## config.mk

```make
export PLATFORM = asap7
export DESIGN_NAME = pattern_playback_sequencer
export DESIGN_NICKNAME = d
export VERILOG_FILES = /design/src/rtl/pattern_playback_sequencer_pkg.sv /design/src/rtl/pattern_playback_sequencer_countdown_timer.sv /design/src/rtl/pattern_playback_sequencer.sv
export SDC_FILE = /design/constraint.sdc
export NUM_CORES = 1
export LEC_CHECK = 0
export ABC_AREA = 1
export BUFFER_PORTS_ARGS = -buffer_cell BUFx2_ASAP7_75t_R
export CORE_MARGIN = 2
export CORE_UTILIZATION = 55
export CORNER = BC
export CTS_CLUSTER_DIAMETER = 5
export DETAILED_ROUTE_END_ITERATION = 16
export HOLD_SLACK_MARGIN = 10.0
export PLACE_DENSITY_LB_ADDON = 0.2
export SLEW_MARGIN = 25
export SYNTH_ARGS = -nofsm -noshare
export SYNTH_HDL_FRONTEND = slang
export SYNTH_SLANG_ARGS = --single-unit
```

## constraint.sdc

```tcl
# times in ps, capacitances in fF
create_clock -name i_Clk -period 590 [get_ports i_Clk]
set_input_delay 59 -clock i_Clk [delete_from_list [all_inputs] [get_ports i_Clk]]
set_output_delay 59 -clock i_Clk [all_outputs]
set_load 2 [all_outputs]
```

## src/rtl/pattern_playback_sequencer_pkg.sv

```systemverilog
`default_nettype none
// pattern_playback_sequencer_pkg: playback state encoding and LED one-hot decode.
// Rev 1.0
package pattern_playback_sequencer_pkg;

  typedef enum logic [2:0] {
    IDLE      = 3'd0,
    FETCH     = 3'd1,
    WAIT_DATA = 3'd2,
    SHOW      = 3'd3,
    GAP       = 3'd4,
    FINISH    = 3'd5
  } pps_state_e;

  function automatic logic [3:0] led_decode(input logic [1:0] elem);
    return 4'b0001 << elem;
  endfunction

endpackage
`default_nettype wire

```

## src/rtl/pattern_playback_sequencer_countdown_timer.sv

```systemverilog
`default_nettype none
// countdown_timer: loadable down-counter; expired is high while the count is 1.
// Rev 1.0
module countdown_timer #(
  parameter int WIDTH = 8
) (
  input  logic             clk_i,
  input  logic             rst_ni,
  input  logic             load_i,
  input  logic [WIDTH-1:0] load_val_i,
  output logic             expired_o
);

  logic [WIDTH-1:0] count_q;
  logic [WIDTH-1:0] count_d;

  // Expiry at 1 gives exactly load_val_i cycles between a load and the next state.
  always_comb begin
    count_d = count_q;
    if (load_i) begin
      count_d = load_val_i;
    end else if (count_q != '0) begin
      count_d = count_q - WIDTH'(1);
    end
  end

  always_ff @(posedge clk_i or negedge rst_ni) begin
    if (!rst_ni) begin
      count_q <= '0;
    end else begin
      count_q <= count_d;
    end
  end

  assign expired_o = (count_q == WIDTH'(1));

endmodule
`default_nettype wire

```

## src/rtl/pattern_playback_sequencer.sv

```systemverilog
`default_nettype none
// pattern_playback_sequencer: plays a stored pattern on four one-hot LEDs.
// Rev 1.0
module pattern_playback_sequencer
  import pattern_playback_sequencer_pkg::*;
#(
  parameter int ON_CLKS  = 12500000,
  parameter int GAP_CLKS = 6250000,
  parameter int MAX_LEN  = 16,
  parameter int ADDR_W   = 4
) (
  input  logic                         i_Clk,
  input  logic                         i_Rst_L,
  input  logic                         i_Start,
  input  logic                         i_Abort,
  input  logic [$clog2(MAX_LEN+1)-1:0] i_Length,
  output logic [ADDR_W-1:0]            o_Rd_Addr,
  input  logic [1:0]                   i_Rd_Data,
  output logic [3:0]                   o_LED,
  output logic                         o_Busy,
  output logic                         o_Done
);

  localparam int LEN_W = $clog2(MAX_LEN + 1);
  localparam int TMR_W = $clog2(((ON_CLKS > GAP_CLKS) ? ON_CLKS : GAP_CLKS) + 1);
  localparam int CMP_W = ((ADDR_W + 1) > LEN_W) ? (ADDR_W + 1) : LEN_W;

  pps_state_e        state_q;
  logic [LEN_W-1:0]  len_q;
  logic [ADDR_W-1:0] idx_q;
  logic [ADDR_W-1:0] addr_q;
  logic [3:0]        led_q;
  logic              busy_q;
  logic              done_q;

  logic [LEN_W-1:0]  w_len_clamped;
  logic              w_last;
  logic              w_expired;
  logic              w_tmr_load;
  logic [TMR_W-1:0]  w_tmr_val;

  assign w_len_clamped = (i_Length > LEN_W'(MAX_LEN)) ? LEN_W'(MAX_LEN) : i_Length;
  assign w_last        = (CMP_W'(idx_q) + CMP_W'(1)) >= CMP_W'(len_q);
  assign w_tmr_load    = (state_q == WAIT_DATA) || ((state_q == SHOW) && w_expired);
  assign w_tmr_val     = (state_q == WAIT_DATA) ? TMR_W'(ON_CLKS) : TMR_W'(GAP_CLKS);

  countdown_timer #(
    .WIDTH (TMR_W)
  ) u_timer (
    .clk_i      (i_Clk),
    .rst_ni     (i_Rst_L),
    .load_i     (w_tmr_load),
    .load_val_i (w_tmr_val),
    .expired_o  (w_expired)
  );

  always_ff @(posedge i_Clk or negedge i_Rst_L) begin
    if (!i_Rst_L) begin
      state_q <= IDLE;
      len_q   <= '0;
      idx_q   <= '0;
      addr_q  <= '0;
      led_q   <= 4'b0000;
      busy_q  <= 1'b0;
      done_q  <= 1'b0;
    end else begin
      done_q <= 1'b0;
      if (i_Abort && (state_q != IDLE)) begin
        state_q <= IDLE;
        led_q   <= 4'b0000;
        busy_q  <= 1'b0;
      end else begin
        case (state_q)
          IDLE: begin
            if (i_Start && !i_Abort) begin
              len_q <= w_len_clamped;
              idx_q <= '0;
              if (w_len_clamped == '0) begin
                state_q <= FINISH;
                done_q  <= 1'b1;
              end else begin
                state_q <= FETCH;
                addr_q  <= '0;
                busy_q  <= 1'b1;
              end
            end
          end
          FETCH: begin
            state_q <= WAIT_DATA;
          end
          WAIT_DATA: begin
            led_q   <= led_decode(i_Rd_Data);
            state_q <= SHOW;
          end
          SHOW: begin
            if (w_expired) begin
              led_q   <= 4'b0000;
              state_q <= GAP;
            end
          end
          GAP: begin
            if (w_expired) begin
              if (!w_last) begin
                idx_q   <= idx_q + ADDR_W'(1);
                addr_q  <= idx_q + ADDR_W'(1);
                state_q <= FETCH;
              end else begin
                state_q <= FINISH;
                busy_q  <= 1'b0;
                done_q  <= 1'b1;
              end
            end
          end
          FINISH: begin
            state_q <= IDLE;
          end
          default: begin
            state_q <= IDLE;
          end
        endcase
      end
    end
  end

  assign o_Rd_Addr = addr_q;
  assign o_LED     = led_q;
  assign o_Busy    = busy_q;
  assign o_Done    = done_q;

endmodule
`default_nettype wire

```

==> results of run 1 <==
[report_power, final]
part	total (W)	switching (W)	internal (W)
Clock	0.0000574	0.0000372	0.0000202
Sequential	0.000175	0.0000380	0.000137
Combinational	0.000232	0.000133	0.0000982
Total	0.000464	0.000209	0.000255
[through the flow]
stage | worst slack [ps] | hold slack (ps) | cells | utilization
2_1_floorplan | 385 | 37.0 | 386 | -
3_3_place_gp | 349 | 38.2 | 462 | 0.617
3_5_place_dp | 345 | 39.0 | 462 | 0.617
4_1_cts | 349 | 27.1 | 469 | 0.624
5_1_grt | 334 | 25.3 | 469 | 0.624
6_report | 348 | 26.6 | 469 | 0.624
[path summary, 6_finish.rpt]
path | to | slack, ps
worst max-delay path | idx_q[2] | 348
worst min-delay path | len_q[0] | 27
worst max register to register | idx_q[2] | 348
worst min register to register | o_Rd_Addr[2] | 39
max in group asynchronous | u_timer.count_q[1] | 517
min in group asynchronous | o_Rd_Addr[2] | 41
[per-layer routing]
| layer | vias up | global-route usage |
|---|---|---|
| M1 | 1186 | - |
| M2 | 1655 | 0.116 |
| M3 | 108 | 0.121 |
| M4 | 19 | 0.0137 |
| M5 | 0 | 0.0141 |
| M6 | 0 | 0 |
| M7 | - | 0 |
[flip-flops by register name (all words and copies together) (netlist names)]
| name | flops |
|---|---|
| o_Done | 1 |
| state_q | 3 |
| o_Rd_Addr | 4 |
| idx_q | 4 |
| o_Busy | 1 |
| u_timer.count_q | 24 |
| len_q | 5 |
| o_LED | 4 |
[logic make-up (layout without fill, tap and decap cells)]
| logic type | Yosys count | after routing | synth area share |
|---|---|---|---|
| buf+inv | 66 | 83 | 0.0792 |
| other cells | 1 | 46 | 0.000966 |
| flops | 46 | 46 | 0.385 |
| xor+xnor | 12 | 12 | 0.0425 |
| simple gates | 141 | 141 | 0.309 |
| compound gates | 75 | 75 | 0.183 |
[layout make-up]
type,instances,area [sq um]
tap,66,1.92
clock buffer,6,0.539
tie,46,2.01
multi-input combinational,228,24.2
fill,444,30.2
clock inverter,1,0.0729
sequential,46,17.4
timing repair buffer,20,1.46
inverter,56,2.52
[cells in the mapped netlist, drive strengths merged]
cell type	count
INV	56
XOR2	8
AND4	11
NAND3	11
NAND2	41
BUF	10
AO22	4
XNOR2	4
DFFASRHQN	46
OR3	2
OR4	2
AND2	18
AOI211	1
AOI21	14
OA21	7
NOR3	3
AO21	16
TIEHI	1
NOR2	27
AND3	26
OAI21	27
OA211	6
[worst max-delay path: stages (launching register included)]
cell and delay (ps):
DFFASRHQNx1 63, INVx1 27, AND3x1 26, INVx1 12, NAND2x1 16, OAI21x1 11, AOI21x1 39, NAND2x1 22
OAI21x1 9
[cells in the final DEF (no fill, tap or decap), types with 2 or more instances in the layout]
cell / Yosys / routed
AND2x2: 18 / 18
AND3x1: 25 / 25
AND4x1: 11 / 11
AO21x1: 16 / 16
AO22x1: 4 / 4
AOI21x1: 14 / 14
BUFx2: 3 / 25
DFFASRHQNx1: 46 / 46
INVx1: 53 / 53
INVx3: 2 / 3
NAND2x1: 39 / 39
NAND2x2: 2 / 2
NAND3x1: 11 / 11
NOR2x1: 22 / 22
NOR2x2: 5 / 5
NOR3x1: 3 / 3
OA211x2: 6 / 6
OA21x2: 7 / 7
OAI21x1: 27 / 27
OR4x1: 2 / 2
TIEHIx1: 1 / 46
XNOR2x2: 4 / 4
XOR2x2: 8 / 8
==> impl_results.md, run 1 <==
* Crit path kind: flip-flop to flip-flop
* Total track usage at 0.0551
* Share of post-route cells with drive strength above 1 at 0.203
* Number of buffers on the longest clock path at 2
* Row count at 33
* Top layer used by detailed routing: M5
* Final non-filler cell area at 50.2 sq um
* Outcome: finished clean
* Number of buffers added to fix hold violations after cts at 0
* Area of the mapped netlist at 45.3 sq um
* Wire length the detailed router placed on M2 at 274 um
* Highest Clock Rate at 4120 MHz
* Crit path arrival time at 271 ps
* CTS tree: built
* Yosys cell types at 31
* Source of the worst register-to-register timing path: state_q[2]
* Count of routing violations after the opening detailed-route iteration at 65
* Worst slew margin relative to its limit at 0.536
* Width of the die at 13.1 um
* Post-Synthesis Cells at 341
* Total number of clock tree sinks at 46
* Final antenna diode count at 0
* Final Wtd Congestion at 0.585
* Standby leakage power at 25.4 nW
* Required time at the worst-slack endpoint at 618 ps
* Type of destination of the critical path: flip-flop
* Number of gates resized after CTS at 0
* Worst supply voltage drop on vdd at 0.00301 V
* Via count of the first global-routing pass at 2,825
* Core area at 80.4 sq um
* Areal power density over the cells at 9250 nW/um^2
* Cell at the root of the clock tree: BUFx2
* Min Clock Period, post-route at 242 ps
* Wire length of the first global-routing pass at 1260 um
* Count of pins on the block boundary at 21
* Post-detailed-route via-to-cell ratio at 6.33
* Die Outline Area at 171 sq um
* Maximum level of the CTS H-tree at 2
* # port buffers at 20
* Synthesized area per cell at 0.133 sq um
* Timing startpoint of the critical path: state_q[2]
* Number of warnings printed during yosys synthesis at 1
* Number of cells on the worst hold path at 2
* Fraction of synthesized cell area taken by the top area cell type at 0.385
* Num CTS Buffers at 5
* Depth of the worst register-to-register path at 8
* Placement Cell Area at 49.6 sq um
* Tightest Pin Transition at 149 ps
* Nets@finish at 414
* DR DRC count at 0
* Vertical extent of the die at 13.1 um
* Unrepaired setup endpoints after global routing: false
* Clock insertion delay at the later pin of the skew report at 41 ps
* MaxCap Viol Count at 0
* Final ANT Viol Nets at 0
* Count of final setup violators at 0
* Endpoints failing hold at 0
* Biggest area consumer among synthesized cells: DFFASRHQNx1
* Starting density of the core at 0.563
* Detailed-route via count at 2,968
* Critical Path Fanout Max at 10
* Pin count of the biggest net entering global routing at 47
* M3 wire len at 394 um
* Startpoint type of the worst setup path: flip-flop
* Hold Crit Class: input pin to flip-flop
* Routed wl M4 at 46 um
* Sequential element share of the synthesized area at 0.385
* Wire length per cell after detailed routing at 1.58 um
* Part of the cycle the worst path needs at 0.411
* Final wirelength at 740 um
* Setup Skew at 4.36 ps
* 1st-pass router iterations at 2
* Worst Min Path Start: i_Length[0]
* Total of flip-flops plus latches after synthesis at 46
* Final setup TNS at 0 ps
* Total count of max-transition violations in the final report at 0
* Clock input transition at the sequential cells of the worst setup and hold paths at 31 ps
* GRT Residual Overflow at 0
* Synth-to-Final Area Change at 10.8%
* Sum of net half-perimeters after detailed placement at 585 um
* Synth top area cells: DFFASRHQNx1 39%, NAND2x1 7.5%, OAI21x1 7.0%
* Total Power Consumption at 0.000464 W
* Buffer count from post-CTS setup fixing at 0
Power figures use the tool's default switching activity.
==> inputs of run 2 (changes only) <==
==> constraint.sdc (replaced) <==
# times in ps, capacitances in fF
create_clock -name i_Clk -period 240 [get_ports i_Clk]
set_input_delay 24 -clock i_Clk [delete_from_list [all_inputs] [get_ports i_Clk]]
set_output_delay 24 -clock i_Clk [all_outputs]
set_load 2 [all_outputs]
==> run 2 against run 1 <==
Global-route usage up 0.17 points. Clock power increased to 2.9 times the previous value. Combinational power rose to 2.6 times the previous value. Core utilization is 2.2 points higher. Worst hold slack lost 14 ps. Count of clock-buffer cells in the layout did not move. Routed wire length rose by 3.4%. Critical path type unchanged. Largest power group unchanged.
==> impl_results.md, run 2 (synthesized netlist as in run 1, its figures left out) <==
* Outcome: finished clean
* Post-detailed-route via-to-cell ratio at 6.17 (-2.6%)
* Die Outline Area at 171 sq um (unchanged)
* Setup Skew at 5.18 ps (+0.822 ps)
* Row count at 33 (unchanged)
* Cell-by-cell listing of the critical path: NOR2x2 > NAND2x1 > AOI21x1 > AOI21x1 > NAND2x1 > AOI21x1 > AOI21x1 > BUFx3 > OAI21x1
* Clock insertion delay at the later pin of the skew report at 44 ps (+3 ps)
* Crit path arrival time at 263 ps (-8 ps)
* Hold Crit Class: input pin to flip-flop
* Pin count of the biggest net entering global routing at 47 (unchanged)
* Standby leakage power at 27.1 nW (+6.7%)
* # port buffers at 20 (unchanged)
* Endpoint with the worst hold slack: o_LED[1]
* Width of the die at 13.1 um (unchanged)
* Wire length of the first global-routing pass at 1280 um (+1.0%)
* Top delay family on crit path: compound AO/OA/AOI/OAI gates
* DR DRC count at 0 (unchanged)
* Nets@finish at 434 (+4.8%)
* Type of destination of the critical path: flip-flop
* GRT Residual Overflow at 0 (unchanged)
* Placement Cell Area at 50.3 sq um (+1.6%)
* Number of buffers on the longest clock path at 2 (unchanged)
* Tightest Pin Transition at 150 ps (+1.25 ps)
* Required time at the worst-slack endpoint at 273 ps (-345 ps)
* Reg-to-reg setup timing slack at 10 ps (-337 ps)
* Count of final setup violators at 0 (unchanged)
* Depth of the worst register-to-register path at 9 (+1)
* Worst supply voltage drop on vdd at 0.00648 V (+120%)
* Starting density of the core at 0.563 (unchanged)
* Part of the cycle the worst path needs at 0.957 (+0.546)
* Critical Path Fanout Max at 9 (-1)
* Maximum level of the CTS H-tree at 2 (unchanged)
* Top register by number of flip-flops: u_timer.count_q
* Wire length per cell after detailed routing at 1.56 um (-1.1%)
* Most prevalent standard cell on the critical path: AOI21x1
* Detailed-route via count at 3,021 (+1.8%)
* Master of the slowest instance on the critical path: DFFASRHQNx1
* 1st-pass router iterations at 3 (+1)
* Worst Min Path Start: i_Rd_Data[1]
* Crit path kind: flip-flop to flip-flop
* Final non-filler cell area at 51.9 sq um (+3.5%)
* Buffers and inverters on the worst path at 1 (-1)
* Worst slew margin relative to its limit at 0.532 (-0.00390)
* Startpoint type of the worst setup path: flip-flop
* Total count of max-transition violations in the final report at 0 (unchanged)
* MaxCap Viol Count at 0 (unchanged)
* Final setup TNS at 0 ps (unchanged)
* Final antenna diode count at 0 (unchanged)
* Source of the worst register-to-register timing path: idx_q[0]
* Setup ws final at 10.2 ps (-337 ps)
* Cell at the root of the clock tree: BUFx2
* Endpoint of the most critical register-to-register path: idx_q[1]
* Final Wtd Congestion at 0.566 (-3.2%)
* Commonest non-fill, non-tap cells in the layout: 53 x INVx1, 46 x DFFASRHQNx1, 46 x TIEHIx1, 39 x NAND2x1, 36 x BUFx2
* Count of routing violations after the opening detailed-route iteration at 71 (+9.2%)
* Synth-to-Final Area Change at 14.7%
* Clock input transition at the sequential cells of the worst setup and hold paths at 36 ps (+5 ps)
* Num CTS Buffers at 5 (unchanged)
* Highest Clock Rate at 4350 MHz (+5.5%)
* Total track usage at 0.0568 (+0.00165)
* Total number of clock tree sinks at 46 (unchanged)
* Vertical extent of the die at 13.1 um (unchanged)
* CTS tree: built
* Number of cells on the worst hold path at 5 (+3)
* Most frequent standard cell in the layout excluding fill and tap cells: INVx1
* Filler cell count at 469 (+5.6%)
* Core area at 80.4 sq um (unchanged)
* Final wirelength at 765 um (+3.4%)
* Count of pins on the block boundary at 21 (unchanged)
* Pre-CTS setup slack at 15.0 ps (-330 ps)
* Sum of net half-perimeters after detailed placement at 602 um (+3.0%)
* Total Power Consumption at 0.00119 W (+160%)
* Number of gates resized after CTS at 0 (unchanged)
* Share of post-route cells with drive strength above 1 at 0.243 (+0.0395)
* Unrepaired setup endpoints after global routing: false
* Max FFs per register at 24 (unchanged)
* Number of buffers added to fix hold violations after cts at 11 (+11)
* Regs by FF count: u_timer.count_q (24), len_q (5)
* Via count of the first global-routing pass at 2,856 (+1.1%)
* Endpoints failing hold at 0 (unchanged)
* Buffer count from post-CTS setup fixing at 0 (unchanged)
* Min Clock Period, post-route at 230 ps (-12.7 ps)
* Areal power density over the cells at 22,900 nW/um^2 (+150%)
* Stage delay of the slowest cell on the critical path at 70 ps (+7 ps)
* Final ANT Viol Nets at 0 (unchanged)
==> run 2: cell types whose count changed in the layout (fill, tap and decap cells not counted) <==
cell	delta
BUFx12	+1
BUFx8	-1
INVx5	+1
BUFx3	+9
BUFx2	+11
==> run 2: how the worst max path moves through the flow <==
stage               end        from  cells past startpoint
5_1_grt        idx_q[1]    idx_q[0]                      9
2_1_floorplan  idx_q[2]  state_q[2]                      9
3_5_place_dp   idx_q[1]    idx_q[0]                      9
4_1_cts        idx_q[2]  state_q[1]                      8
6_report       idx_q[1]    idx_q[0]                      9
3_3_place_gp   idx_q[2]    idx_q[0]                      8
==> run 2: report_power, final <==
| part | leakage, nW | internal [W] | switching (W) | total, W |
|---|---|---|---|---|
| registers | 5.16 | 0.000337 | 0.0000863 | 0.000423 |
| clock network | 0.576 | 0.0000633 | 0.000103 | 0.000166 |
| logic | 21.4 | 0.000261 | 0.000341 | 0.000603 |
==> run 2: worst register-to-register path: cells and delay by family, from the launching register on <==
kind / cells / stage delay [ps]
AOI/OAI and AO/OA: 5 / 75
DFF: 1 / 70
and+or+nand+nor: 3 / 48
buffers and inverters: 1 / 26
==> run 2: cell type report <==
cell class,count,area [sq um],area share
multi-input combinational,228,24.2,0.466
sequential,46,17.4,0.336
timing repair buffer,40,3.05,0.0587
inverter,56,2.52,0.0486
tie,46,2.01,0.0388
tap,66,1.92,0.0371
clock buffer,6,0.598,0.0115
clock inverter,2,0.175,0.00337
==> run 2: metal layers <==
| metal | track usage | vias to the layer above | routed length, um | share of wire |
|---|---|---|---|---|
| M2 | 0.123 | 1647 | 289 | 0.38 |
| M6 | 0 | 0 | 0 | 0 |
| M3 | 0.123 | 125 | 399 | 0.52 |
| M7 | 0 | - | 0 | 0 |
| M4 | 0.0133 | 22 | 54 | 0.071 |
| M5 | 0.0141 | 0 | 22 | 0.029 |
| M1 | - | 1227 | - | - |
==> run 2: stage by stage <==
| step | hold WS (ps) | util | instances |
|---|---|---|---|
| floorplan | 7.10 | - | 386 |
| global placement | 38.1 | 0.627 | 471 |
| detailed placement | 38.4 | 0.627 | 471 |
| CTS | 11.8 | 0.646 | 490 |
| global route | 11.3 | 0.646 | 490 |
| finish | 12.6 | 0.646 | 490 |
==> inputs of run 3 (changes only) <==
--- a/config.mk
+++ b/config.mk
@@ -7,7 +7,6 @@
 export LEC_CHECK = 0
 export ABC_AREA = 1
 export BUFFER_PORTS_ARGS = -buffer_cell BUFx2_ASAP7_75t_R
-export CORE_MARGIN = 2
 export CORE_UTILIZATION = 55
 export CORNER = BC
 export CTS_CLUSTER_DIAMETER = 5
==> run 3 against run 2 <==
Global-route usage up 2.5 points. Power up 1.7%. Count of clock-buffer cells in the layout unchanged. Final cell count up 0.61%. Critical path type unchanged. Critical endpoint is now idx_q[3].
==> impl_results.md, run 3 (synthesized netlist as in run 1, its figures left out) <==
* Outcome: finished clean
* Regs by FF count: u_timer.count_q (24), len_q (5)
* Final antenna diode count at 0 (unchanged)
* Cell at the root of the clock tree: BUFx2
* DR DRC count at 0 (unchanged)
* Commonest non-fill, non-tap cells in the layout: 53 x INVx1, 46 x DFFASRHQNx1, 46 x TIEHIx1, 39 x NAND2x1, 36 x BUFx2
* Top register by number of flip-flops: u_timer.count_q
* Total count of max-transition violations in the final report at 0 (unchanged)
* Highest Clock Rate at 4340 MHz (-0.20%)
* Crit path kind: flip-flop to flip-flop
* Vertical extent of the die at 11.1 um (-15%)
* Starting density of the core at 0.563 (unchanged)
* Width of the die at 11.1 um (-15%)
* Master of the slowest instance on the critical path: DFFASRHQNx1
* Final Wtd Congestion at 0.560 (-1.1%)
* Count of final setup violators at 0 (unchanged)
* Share of post-route cells with drive strength above 1 at 0.248 (+0.00532)
* Wire length per cell after detailed routing at 1.59 um (+1.6%)
* Startpoint type of the worst setup path: flip-flop
* Setup ws final at 9.76 ps (-0.461 ps)
* Buffer count from post-CTS setup fixing at 0 (unchanged)
* Nets@finish at 437 (+0.69%)
* Maximum level of the CTS H-tree at 2 (unchanged)
* Setup Skew at 5.34 ps (+0.161 ps)
* Number of buffers on the longest clock path at 2 (unchanged)
* Cell-by-cell listing of the critical path: AND3x2 > AND2x2 > INVx2 > NAND2x1 > OAI21x1 > AOI21x1 > NAND2x1 > OAI21x1
* 1st-pass router iterations at 3 (unchanged)
* GRT Residual Overflow at 0 (unchanged)
* Number of gates resized after CTS at 0 (unchanged)
* Pre-CTS setup slack at 13.3 ps (-1.69 ps)
* Core area at 80.4 sq um (unchanged)
* Row count at 33 (unchanged)
* MaxCap Viol Count at 0 (unchanged)
* Die Outline Area at 123 sq um (-28%)
* Unrepaired setup endpoints after global routing: false
* Most frequent standard cell in the layout excluding fill and tap cells: INVx1
* Tightest Pin Transition at 154 ps (+4.10 ps)
* CTS tree: built
* Final ANT Viol Nets at 0 (unchanged)
* # port buffers at 20 (unchanged)
* Count of routing violations after the opening detailed-route iteration at 105 (+48%)
* Total track usage at 0.0820 (+0.0252)
* Areal power density over the cells at 23,200 nW/um^2 (+1.2%)
* Type of destination of the critical path: flip-flop
* Hold Crit Class: input pin to flip-flop
* Standby leakage power at 27.4 nW (+1.1%)
* Final setup TNS at 0 ps (unchanged)
* Wire length of the first global-routing pass at 1320 um (+3.8%)
* Min Clock Period, post-route at 230 ps (+0.461 ps)
* Count of pins on the block boundary at 21 (unchanged)
* Detailed-route via count at 3,149 (+4.2%)
* Crit path arrival time at 260 ps (-3 ps)
* Stage delay of the slowest cell on the critical path at 58 ps (-12 ps)
* Endpoints failing hold at 0 (unchanged)
* Post-detailed-route via-to-cell ratio at 6.39 (+3.6%)
* Max FFs per register at 24 (unchanged)
* Critical Path Fanout Max at 9 (unchanged)
* Synth-to-Final Area Change at 15.3%
* Sum of net half-perimeters after detailed placement at 612 um (+1.6%)
* Via count of the first global-routing pass at 2,963 (+3.7%)
* Num CTS Buffers at 5 (unchanged)
* Final wirelength at 782 um (+2.2%)
* Worst supply voltage drop on vdd at 0.00733 V (+13%)
* Pin count of the biggest net entering global routing at 47 (unchanged)
* Clock input transition at the sequential cells of the worst setup and hold paths at 34 ps (-2 ps)
* Worst slew margin relative to its limit at 0.519 (-0.0128)
* Total number of clock tree sinks at 46 (unchanged)
* Part of the cycle the worst path needs at 0.959 (+0.00192)
* Required time at the worst-slack endpoint at 269 ps (-3 ps)
* Clock insertion delay at the later pin of the skew report at 44 ps (about the same)
[run 3: cell type report]
class	instances	area, sq um
clock inverter	2	0.190
multi-input combinational	228	24.2
tap	66	1.92
tie	46	2.01
sequential	46	17.4
timing repair buffer	43	3.31
inverter	56	2.52
fill	468	28.2
clock buffer	6	0.598
[run 3: where the power goes]
part	switching (W)	total (W)	internal (W)	leakage [nW]
clock network	0.000105	0.000169	0.0000640	0.593
registers	0.0000759	0.000413	0.000337	5.16
logic	0.000357	0.000631	0.000274	21.6
total	0.000538	0.00121	0.000674	27.4
[run 3: per-layer routing]
metal  vias to the layer above  wire [um]  track usage
M3                         131        423        0.180
M7                           -          0            0
M1                        1233          -            -
M6                           0          0            0
M5                           0         24       0.0229
M2                        1762        285        0.177
M4                          23         48       0.0168
[run 3: metrics by stage]
stage / total power, W / hold slack (ps) / cell area, sq um / std cells / utilization
finish: 0.00121 / 12.4 / 52.2 / 493 / 0.650
global route: 0.00125 / 10.7 / 52.2 / 493 / 0.650
CTS: 0.00121 / 11.5 / 52.2 / 493 / 0.650
detailed placement: 0.00105 / 38.3 / 50.6 / 474 / 0.630
global placement: 0.00104 / 38.3 / 50.6 / 474 / 0.630
floorplan: 0.000961 / 7.10 / 47.2 / 386 / -
[run 3: path summary, 6_finish.rpt]
| kind | start | endpoint | slack [ps] | cells after the start |
|---|---|---|---|---|
| max in group asynchronous | i_Rst_L | len_q[3] | 190 | 2 |
| min in group asynchronous | i_Rst_L | u_timer.count_q[8] | 14 | 2 |
| hold / removal | i_Rd_Data[1] | o_LED[1] | 12 | 5 |
| hold reg to reg | o_Rd_Addr[2] | o_Rd_Addr[2] | 38 | 1 |
| setup / recovery | state_q[1] | idx_q[3] | 10 | 8 |
| setup reg to reg | state_q[1] | idx_q[3] | 10 | 8 |
[run 3: worst max-delay path: cells and delay by family (launching register included)]
family,cells,cell delay [ps]
AO/OA/AOI/OAI,3,56
buffers and inverters,1,11
flip-flops,1,58
AND/OR/NAND/NOR,4,88
[run 3: repair_timing]
item                       CTS  global route
setup endpoints to repair    0             0
hold buffers                11             0
hold endpoints to repair    20             0
